**config.mk**
```make
export PLATFORM = ihp-sg13g2
export DESIGN_NAME = gowin_ddr_read_phase_cal
export DESIGN_NICKNAME = d
export VERILOG_FILES = /design/src/rtl/gowin_ddr_pkg.sv /design/src/rtl/gowin_ddr_phase_window_find.sv /design/src/rtl/gowin_ddr_read_phase_cal.sv
export SDC_FILE = /design/constraint.sdc
export NUM_CORES = 1
export LEC_CHECK = 0
export BUFFER_PORTS_ARGS = -buffer_cell sg13g2_buf_2
export CAP_MARGIN = 20
export CORE_AREA = 18 18 114 117
export DETAILED_ROUTE_END_ITERATION = 16
export DIE_AREA = 0 0 132 135
export HOLD_SLACK_MARGIN = 0.08
export PLACE_DENSITY = 0.77
export SLEW_MARGIN = 30
export SYNTH_ARGS = -nofsm -noshare
export SYNTH_HDL_FRONTEND = slang
export SYNTH_SLANG_ARGS = --single-unit
```
**constraint.sdc**
```tcl
create_clock -name clk -period 1.6 [get_ports clk]
set_input_delay 0.08 -clock clk [delete_from_list [all_inputs] [get_ports clk]]
set_output_delay 0.08 -clock clk [all_outputs]
set_load 0.005 [all_outputs]
```
**src/rtl/gowin_ddr_pkg.sv**
```systemverilog
// ============================================================
// Package : gowin_ddr_pkg
// Desc    : shared types and constants for read-phase calibration
// Rev     : 1.0
// ============================================================
`default_nettype none

package gowin_ddr_pkg;

    localparam int NUM_PHASES = 8;
    localparam int PHASE_W    = 3;

    typedef enum logic [3:0] {
        ST_IDLE        = 4'd0,
        ST_WAIT_LOCK   = 4'd1,
        ST_SETTLE      = 4'd2,
        ST_TEST        = 4'd3,
        ST_STEP_HI     = 4'd4,
        ST_STEP_LO     = 4'd5,
        ST_ANALYSE     = 4'd6,
        ST_MOVE_HI     = 4'd7,
        ST_MOVE_LO     = 4'd8,
        ST_MOVE_SETTLE = 4'd9,
        ST_DONE        = 4'd10,
        ST_FAIL        = 4'd11
    } cal_state_t;

endpackage

`default_nettype wire

```
**src/rtl/gowin_ddr_phase_window_find.sv**
```systemverilog
// ============================================================
// Module : gowin_ddr_phase_window_find
// Desc   : longest circular run of passing phases and its centre
// Rev    : 1.0
// ============================================================
`default_nettype none

module gowin_ddr_phase_window_find
    import gowin_ddr_pkg::*;
#(
    parameter int MIN_WINDOW = 2
) (
    input  logic [NUM_PHASES-1:0] pass_map,
    output logic [PHASE_W-1:0]    best_phase,
    output logic [3:0]            win_len,
    output logic                  win_ok
);

    logic [3:0] w_run;
    logic       w_open;

    always_comb begin
        best_phase = '0;
        win_len    = '0;
        w_run      = '0;
        w_open     = 1'b0;
        if (&pass_map) begin
            win_len = 4'd8;
        end else begin
            // Ascending scan with strict compare keeps the lowest start on ties
            for (int s = 0; s < NUM_PHASES; s++) begin
                if (pass_map[3'(s)] && !pass_map[3'(s + 7)]) begin
                    w_run  = '0;
                    w_open = 1'b1;
                    for (int k = 0; k < NUM_PHASES - 1; k++) begin
                        if (w_open && pass_map[3'(s + k)])
                            w_run = w_run + 4'd1;
                        else
                            w_open = 1'b0;
                    end
                    if (w_run > win_len) begin
                        win_len    = w_run;
                        best_phase = 3'(s) + 3'((w_run - 4'd1) >> 1);
                    end
                end
            end
        end
        win_ok = (win_len >= 4'(MIN_WINDOW));
    end

endmodule

`default_nettype wire

```
**src/rtl/gowin_ddr_read_phase_cal.sv**
```systemverilog
// ============================================================
// Module : gowin_ddr_read_phase_cal
// Desc   : sweeps PLL read phase, tests each position, centres in pass window
// Rev    : 1.0
// ============================================================
`default_nettype none

module gowin_ddr_read_phase_cal
    import gowin_ddr_pkg::*;
#(
    parameter int STEP_CYCLES   = 4,
    parameter int SETTLE_CYCLES = 64,
    parameter int TEST_TIMEOUT  = 1024,
    parameter int MIN_WINDOW    = 2
) (
    input  logic                  clk,
    input  logic                  rst_n,
    input  logic                  locked,
    input  logic                  cal_start,
    output logic                  test_req,
    input  logic                  test_ack,
    input  logic                  test_pass,
    output logic                  phase_step,
    output logic                  phase_updn,
    output logic [PHASE_W-1:0]    cur_phase,
    output logic [NUM_PHASES-1:0] pass_map,
    output logic [PHASE_W-1:0]    best_phase,
    output logic                  cal_busy,
    output logic                  cal_done,
    output logic                  cal_fail
);

    localparam int CNT_MAX_A = (TEST_TIMEOUT > SETTLE_CYCLES) ? TEST_TIMEOUT : SETTLE_CYCLES;
    localparam int CNT_MAX   = (CNT_MAX_A > STEP_CYCLES) ? CNT_MAX_A : STEP_CYCLES;
    localparam int CNT_W     = $clog2(CNT_MAX);

    localparam logic [CNT_W-1:0] c_step_last    = CNT_W'(STEP_CYCLES - 1);
    localparam logic [CNT_W-1:0] c_settle_last  = CNT_W'(SETTLE_CYCLES - 1);
    localparam logic [CNT_W-1:0] c_timeout_last = CNT_W'(TEST_TIMEOUT - 1);

    cal_state_t          r_state;
    logic                r_lock_meta;
    logic                r_lock_sync;
    logic                r_start_d;
    logic [CNT_W-1:0]    r_cnt;
    logic [3:0]          r_sweep;
    logic [PHASE_W-1:0]  r_move_left;

    logic [PHASE_W-1:0]  w_best;
    logic [3:0]          w_win_len;
    logic                w_win_ok;
    logic [PHASE_W-1:0]  w_delta;
    logic                w_accept;
    logic                w_start_rise;
    logic                w_lock_lost;

    gowin_ddr_phase_window_find #(
        .MIN_WINDOW (MIN_WINDOW)
    ) u_window_find (
        .pass_map   (pass_map),
        .best_phase (w_best),
        .win_len    (w_win_len),
        .win_ok     (w_win_ok)
    );

    // A zero-length window is never accepted, even if MIN_WINDOW is set to 0
    assign w_accept     = w_win_ok && (w_win_len != 4'd0);
    assign w_delta      = w_best - cur_phase;
    assign w_start_rise = cal_start && !r_start_d;
    assign cal_busy     = !(r_state inside {ST_IDLE, ST_DONE, ST_FAIL});
    assign w_lock_lost  = cal_busy && (r_state != ST_WAIT_LOCK) && !r_lock_sync;

    always_ff @(posedge clk or negedge rst_n) begin
        if (!rst_n) begin
            r_state     <= ST_IDLE;
            r_lock_meta <= 1'b0;
            r_lock_sync <= 1'b0;
            r_start_d   <= 1'b0;
            r_cnt       <= '0;
            r_sweep     <= '0;
            r_move_left <= '0;
            test_req    <= 1'b0;
            phase_step  <= 1'b0;
            phase_updn  <= 1'b0;
            cur_phase   <= '0;
            pass_map    <= '0;
            best_phase  <= '0;
            cal_done    <= 1'b0;
            cal_fail    <= 1'b0;
        end else begin
            r_lock_meta <= locked;
            r_lock_sync <= r_lock_meta;
            r_start_d   <= cal_start;
            r_cnt       <= r_cnt + 1'b1;

            if (w_lock_lost) begin
                r_state    <= ST_FAIL;
                cal_fail   <= 1'b1;
                phase_step <= 1'b0;
                test_req   <= 1'b0;
            end else begin
                case (r_state)
                    ST_IDLE, ST_DONE, ST_FAIL: begin
                        if (w_start_rise) begin
                            pass_map <= '0;
                            r_sweep  <= '0;
                            cal_done <= 1'b0;
                            cal_fail <= 1'b0;
                            r_state  <= ST_WAIT_LOCK;
                        end
                    end
                    ST_WAIT_LOCK: begin
                        if (r_lock_sync) begin
                            r_cnt   <= '0;
                            r_state <= ST_SETTLE;
                        end
                    end
                    ST_SETTLE: begin
                        if (r_cnt == c_settle_last) begin
                            r_cnt <= '0;
                            if (r_sweep == 4'(NUM_PHASES)) begin
                                r_state <= ST_ANALYSE;
                            end else begin
                                test_req <= 1'b1;
                                r_state  <= ST_TEST;
                            end
                        end
                    end
                    ST_TEST: begin
                        if (test_ack || (r_cnt == c_timeout_last)) begin
                            pass_map[cur_phase] <= test_ack && test_pass;
                            test_req   <= 1'b0;
                            r_cnt      <= '0;
                            phase_step <= 1'b1;
                            phase_updn <= 1'b1;
                            cur_phase  <= cur_phase + 3'd1;
                            r_sweep    <= r_sweep + 4'd1;
                            r_state    <= ST_STEP_HI;
                        end
                    end
                    ST_STEP_HI, ST_MOVE_HI: begin
                        if (r_cnt == c_step_last) begin
                            r_cnt      <= '0;
                            phase_step <= 1'b0;
                            r_state    <= (r_state == ST_STEP_HI) ? ST_STEP_LO : ST_MOVE_LO;
                        end
                    end
                    ST_STEP_LO: begin
                        if (r_cnt == c_step_last) begin
                            r_cnt   <= '0;
                            r_state <= ST_SETTLE;
                        end
                    end
                    ST_ANALYSE: begin
                        best_phase <= w_best;
                        r_cnt      <= '0;
                        if (!w_accept) begin
                            cal_fail <= 1'b1;
                            r_state  <= ST_FAIL;
                        end else if (w_delta == 3'd0) begin
                            cal_done <= 1'b1;
                            r_state  <= ST_DONE;
                        end else begin
                            // Take the shorter way round; a half-turn goes up
                            phase_step <= 1'b1;
                            r_state    <= ST_MOVE_HI;
                            if (w_delta <= 3'd4) begin
                                phase_updn  <= 1'b1;
                                cur_phase   <= cur_phase + 3'd1;
                                r_move_left <= w_delta - 3'd1;
                            end else begin
                                phase_updn  <= 1'b0;
                                cur_phase   <= cur_phase - 3'd1;
                                r_move_left <= (3'd0 - w_delta) - 3'd1;
                            end
                        end
                    end
                    ST_MOVE_LO: begin
                        if (r_cnt == c_step_last) begin
                            r_cnt <= '0;
                            if (r_move_left == 3'd0) begin
                                r_state <= ST_MOVE_SETTLE;
                            end else begin
                                r_move_left <= r_move_left - 3'd1;
                                phase_step  <= 1'b1;
                                cur_phase   <= phase_updn ? cur_phase + 3'd1 : cur_phase - 3'd1;
                                r_state     <= ST_MOVE_HI;
                            end
                        end
                    end
                    ST_MOVE_SETTLE: begin
                        if (r_cnt == c_settle_last) begin
                            cal_done <= 1'b1;
                            r_state  <= ST_DONE;
                        end
                    end
                    default: r_state <= ST_IDLE;
                endcase
            end
        end
    end

endmodule

`default_nettype wire

```
# [Word level (Yosys, flattened, before mapping)]
# Cells that the tools add are included.
[classes] n_addsub=21 n_lt_le_gt_ge=7 eq_ne=37 mux=129 bitwise=1 n_reduce_logical=49
[op_table] operator="$mux W4" n=49
[op_table] operator="$mux W3" n=20
[op_table] operator="$mux W10" n=5
[op_table] operator="$pmux W10 S5" n=1
[op_table] operator="$mux W1" n=40
[op_table] operator="$ne A3 B3 Y1 const B" n=13
[op_table] operator="$pmux W4 S9" n=1
[op_table] operator="$add A4 B1 Y4 const B" n=7
[op_table] operator="$eq A4 B4 Y1 const B" n=5
[op_table] operator="$eq A4 B3 Y1 const B" n=4
[op_table] operator="$mux W8" n=2
[op_table] operator="$ne A2 B2 Y1 const B" n=8
[op_table] operator="$pmux W8 S2" n=1
[op_table] operator="$reduce_and A8 Y1" n=2
[op_table] operator="$logic_and A1 B1 Y1" n=15
[op_table] operator="$reduce_bool A3 Y1" n=5
[op_table] operator="$reduce_and A7 Y1" n=2
[op_table] operator="$gt A4 B4 Y1" n=3
[op_table] operator="$reduce_and A6 Y1" n=2
[op_table] operator="$sub A3 B1 Y3 const B" n=4
[op_table] operator="$sub A4 B1 Y4 const B" n=3
[op_table] operator="$add A10 B1 Y10 const B" n=1
[op_table] operator="$eq A10 B10 Y1 const B" n=1
[op_table] operator="$eq A10 B2 Y1 const B" n=1
[op_table] operator="36 further kinds" n=49
[totals] ff_bits=43 inputBits=6 output_inout_bits=20

# [Logic depth before layout (Yosys ltp)]
[logic_depth] depth_word=31 depth_mapped=11 mapped_depth_nobuf=8

# [Hierarchy]
# From an unflattened synthesis, not the netlist that was laid out.
[unflattened] hier_cells=319 area_unflattened_um2=4784.4
[modules_own_cells] mod="gowin_ddr_read_phase_cal" n_inst=1 cells_per_inst=297 area_per_inst_um2=4586.7
[modules_own_cells] mod="gowin_ddr_phase_window_find" n_inst=1 cells_per_inst=22 area_per_inst_um2=197.7

# [Worst setup path before layout]
# OpenSTA, ideal clock, no wires.
[synth_timing] kind="register -> register" start="register r_cnt[6]" end="register cur_phase[1]" t_arrival_ps=1373 required_time_ps=1474 slack_ps=101 path_stages_with_launch=10 path_buffers=1 synth_period_minus_slack_ps=1499 path_cell_list="dfrbpq_1 -> nor4_2 -> nand4_1 -> nor3_2 -> or2_1 -> and4_1 -> buf_8 -> and2_1 -> mux2_1 -> xor2_1"
[synth_via] elab_chain_cells=4 elab_cells_between_ends=6 cone_classes="eq/ne (4); reduce/logical (2)"
[synth_rtl] item="start, declared" line_no="gowin_ddr_read_phase_cal.sv:45" text="logic [CNT_W-1:0] r_cnt;"
[synth_rtl] item="start signal, assigned" line_no="gowin_ddr_read_phase_cal.sv:94" text="r_cnt <= r_cnt + 1'b1;"
[synth_rtl] item="$eq A10 B10 Y1" line_no="gowin_ddr_read_phase_cal.sv:130" text="if (test_ack || (r_cnt == c_timeout_last)) begin"
[synth_rtl] item="$logic_or A1 B1 Y1" line_no="gowin_ddr_read_phase_cal.sv:130"
[synth_rtl] item="$ne A2 B2 Y1 (no source line)"
[synth_rtl] item="$reduce_and A7 Y1 (no source line) (*)"
[synth_rtl] item="end signal, assigned" line_no="gowin_ddr_read_phase_cal.sv:136" text="cur_phase <= cur_phase + 3'd1;"
[synth_rtl] item="end signal, assigned" line_no="gowin_ddr_read_phase_cal.sv:169" text="cur_phase <= cur_phase + 3'd1;"
[synth_rtl] item="end signal, assigned" line_no="gowin_ddr_read_phase_cal.sv:173" text="cur_phase <= cur_phase - 3'd1;"
[synth_rtl] item="end, declared" line_no="gowin_ddr_read_phase_cal.sv:25" text="output logic [PHASE_W-1:0] cur_phase,"
# Every way passes the cells marked *; elsewhere a longest branch is shown, timed or not.
# A chain may end at the register's enable or synchronous reset.

# [Worst setup path in the final report]
[layout_timing] start="register r_cnt[6]" end="register cur_phase[2]"
# The elaborated chain is that of the path after synthesis.

==> flow_metrics.py <==
metrics = {
    "status": {
        "outcome": "completed",
    },
    "cts": {
        "ctsRootBufferMaster": "buf_4",
        "clock_latency_ns": 0.23,
        "cts_tree": "built",
        "cts.sinks": 42,
        "cts_made_buffers": 9,
        "h-tree-depth": 3,
        "path_clk_slew_ns": 0.05,
        "clockBufferDepth": 2,
    },
    "worst_setup_path": {
        "cp.required_ns": 1.72,
        "path_max_fanout": 6,
        "path_buf_inv": 2,
        "cpMaxStageDelayCell": "and4_2",
        "worstPathArrival_ns": 1.67,
        "crit_chain": "nor4_2 -> nand4_1 -> buf_2 -> nor3_2 -> or2_1 -> and4_2 -> buf_1 -> nand3_1 -> a21oi_1 -> nor3_1",
        "worstSetupPathType": "reg -> reg",
        "max_stage_delay_ns": 0.23,
        "critPathTopFamily": "simple AND/OR/NAND/NOR gates",
        "worst_setup_path_start_kind": "flip-flop",
        "end_kind": "flip-flop",
    },
    "die": {
        "initial_core_util": 0.5389,
        "tap_cells": 0,
        "die_area_um2": 17820,
        "row_count": 25,
        "die_w_um": 132,
        "pin_count": 26,
        "coreArea_um2": 9027,
        "dieHeight_um": 135,
    },
    "cells_and_area": {
        "final_layout_size_suffix_gt1_frac": 0.1003,
        "fin_area_um2": 5481,
        "layout.nets": 401,
        "syn_to_final_growth_pct": 12.68,
        "fill_cells": 500,
        "n_antenna_cell": 0,
        "fin_cells": 399,
    },
    "routing": {
        "wl_metal4_um": 474,
        "drc_errors": 0,
        "wire_per_inst_um": 22.95,
        "finalWirelength_mm": 9.156,
        "detail_route.vias_per_cell": 6.281,
        "drt-initial-drc-count": 288,
        "ant_nets": 0,
        "wl_metal3_mm": 3.664,
        "dr.pass1.iters": 4,
        "vias": 2506,
        "drt-metal2-wl_mm": 4.954,
    },
    "synth": {
        "synth_area_leaders": "dfrbpq_1 (42%), mux2_1 (6.7%), nor2_1 (6.0%)",
        "synth_nets": 335,
        "yosys_warnings": 1,
        "yosys-top-cells-count": "dfrbpq_1 (42), nor2_1 (40), nand2_1 (33), and2_1 (26), o21ai_1 (23)",
        "syn_area_per_cell_um2": 14.79,
        "synthDistinctLibCells": 29,
        "syn_area_um2": 4864,
        "synth_area_leader_cell": "dfrbpq_1",
        "synth_top_area_frac": 0.4230,
        "syn_inst": 329,
        "yosysSeqAreaShare": 0.4230,
        "synth_ff_type": "dfrbpq_1",
        "synth_seq_cells": 42,
        "post-synth-top-count-cell": "dfrbpq_1",
    },
    "placed_design": {
        "post-place-ws_ns": 0.008624,
        "hpwl_mm": 7.014,
        "io_buffers": 24,
        "dpl.cell_count": 378,
        "placed_area_um2": 5227,
        "gp_congestion": 0.4547,
    },
    "job": {
        "maxCapViolations": 0,
    },
    "timing": {
        "hold_viol_final": 0,
        "fmax_mhz": 647.3,
        "rsz0062_at_grt": "true",
        "setup_viol": 0,
        "tightestPinTransition_ns": 0.4179,
        "fin_crit_ns": 1.545,
        "clock_skew_ns": 0.004877,
        "drv_fanout": 0,
        "post-route-period-util": 0.9656,
        "worst_slack_ns": 0.05507,
        "final_max_slew_viol_count": 0,
        "relSlewSlack": 0.8334,
    },
    "grt": {
        "gr-total-overflow": 0,
        "grt_pass1_vias": 2428,
        "grt_first_pass_wirelength_mm": 14.65,
        "grt_max_degree": 9,
        "antenna_found_initial": 0,
        "grt_usage": 0.07340,
    },
    "pwr": {
        "ir_worst_vdd_mv": 5.950,
        "leakage_nw": 243.4,
        "powerDensity_nw_per_um2": 726.7,
    },
    "hold_path": {
        "holdCritPathClass": "reg -> reg",
    },
}
## sequential cells by signal (all words and copies together) (netlist names)
name	count
r_sweep	4
r_start_d	1
best_phase	2
r_cnt	10
r_move_left	3
cur_phase	3
r_state	4
test_req	1
pass_map	8
r_lock_meta	1
r_lock_sync	1
cal_fail	1
phase_updn	1
cal_done	1
phase_step	1
## metrics by stage
step           total power [mW]  utilization  hold WS, ns  TNS, ns
3_5_place_dp              3.488       0.5791       0.1711        0
6_report                  3.983       0.6072       0.1990        0
3_3_place_gp              3.454       0.5791       0.1708        0
5_1_grt                   4.255       0.6072       0.1938  -0.5082
4_1_cts                   3.974       0.6036       0.1933        0
2_1_floorplan             3.072            -       0.1122        0
## power by group
part	internal [mW]	switching, mW
logic	0.727	0.869
registers	1.76	0.162
clock network	0.218	0.248
## repair_timing
item | in CTS | in global routing
setup buffers | 1 | 2
hold endpoints to repair | 3 | 0
pin swaps | 1 | 3
hold buffers | 3 | 0
setup endpoints to repair | 1 | 12
resized for setup | 0 | 4
## kinds of logic after synthesis
logic type             count (synthesis)  synth area share
other                                  1          0.001492
XOR/XNOR                              17           0.05073
flip-flops                            42            0.4230
buffers and inverters                 30           0.04663
multiplexers                          18           0.06714
AO/OA/AOI/OAI                         61            0.1264
AND/OR/NAND/NOR                      160            0.2846
## cell usage in the layout, fill, tap and decap left out, types with 3 or more instances in the layout
| cell | n |
|---|---|
| nor4_1 | 4 |
| dfrbpq_1 | 42 |
| a22oi_1 | 5 |
| nand4_1 | 5 |
| o21ai_1 | 23 |
| nand2b_1 | 8 |
| or2_1 | 8 |
| dlygate4sd3_1 | 3 |
| nor2_1 | 39 |
| mux2_1 | 18 |
| buf_1 | 41 |
| buf_2 | 26 |
| a221oi_1 | 5 |
| inv_1 | 21 |
| a21oi_1 | 21 |
| nand3_1 | 9 |
| xor2_1 | 5 |
| nor2b_1 | 7 |
| nor3_1 | 11 |
| xnor2_1 | 12 |
| and2_1 | 26 |
| nand2_1 | 33 |
| buf_4 | 9 |
| a21o_1 | 7 |
## layout make-up
| type | instances | area, um^2 | share of cell area |
|---|---|---|---|
| timing repair buffer | 70 | 582.4 | 0.1063 |
| clock buffer | 9 | 130.6 | 0.02383 |
| inverter | 15 | 81.65 | 0.01490 |
| sequential | 42 | 2058 | 0.3754 |
| clock inverter | 6 | 32.66 | 0.005958 |
| tie | 1 | 7.258 | 0.001324 |
| multi-input combinational | 256 | 2589 | 0.4724 |
## worst register-to-register path, delay by kind of cell, from the launching register on
family | cells | stage delay, ns
buf+inv | 2 | 0.21
flops | 1 | 0.22
compound gates | 1 | 0.09
simple gates | 7 | 0.92
## final timing paths
kind	startpoint	to	slack [ns]	cells past startpoint
worst max-delay path	r_cnt[6]$_DFF_PN0_	cur_phase[2]$_DFFE_PN0P_	0.06	10
worst min-delay path	r_lock_meta$_DFF_PN0_	r_lock_sync$_DFF_PN0_	0.20	0
worst max register to register	r_cnt[6]$_DFF_PN0_	cur_phase[2]$_DFFE_PN0P_	0.06	10
worst min register to register	r_lock_meta$_DFF_PN0_	r_lock_sync$_DFF_PN0_	0.20	0
max in group asynchronous	rst_n	r_sweep[1]$_DFFE_PN0P_	0.77	4
min in group asynchronous	rst_n	r_cnt[6]$_DFF_PN0_	0.44	2
## metal layers
| layer | vias to the layer above | global-route usage | part of all wire |
|---|---|---|---|
| Metal1 | 1288 | - | - |
| Metal2 | 1136 | 0.2045 | 0.54 |
| Metal3 | 77 | 0.1038 | 0.40 |
| Metal4 | 5 | 0 | 0.052 |
| Metal5 | - | 0 | 0.0068 |
No activity file was read; power rests on OpenSTA's default activity.
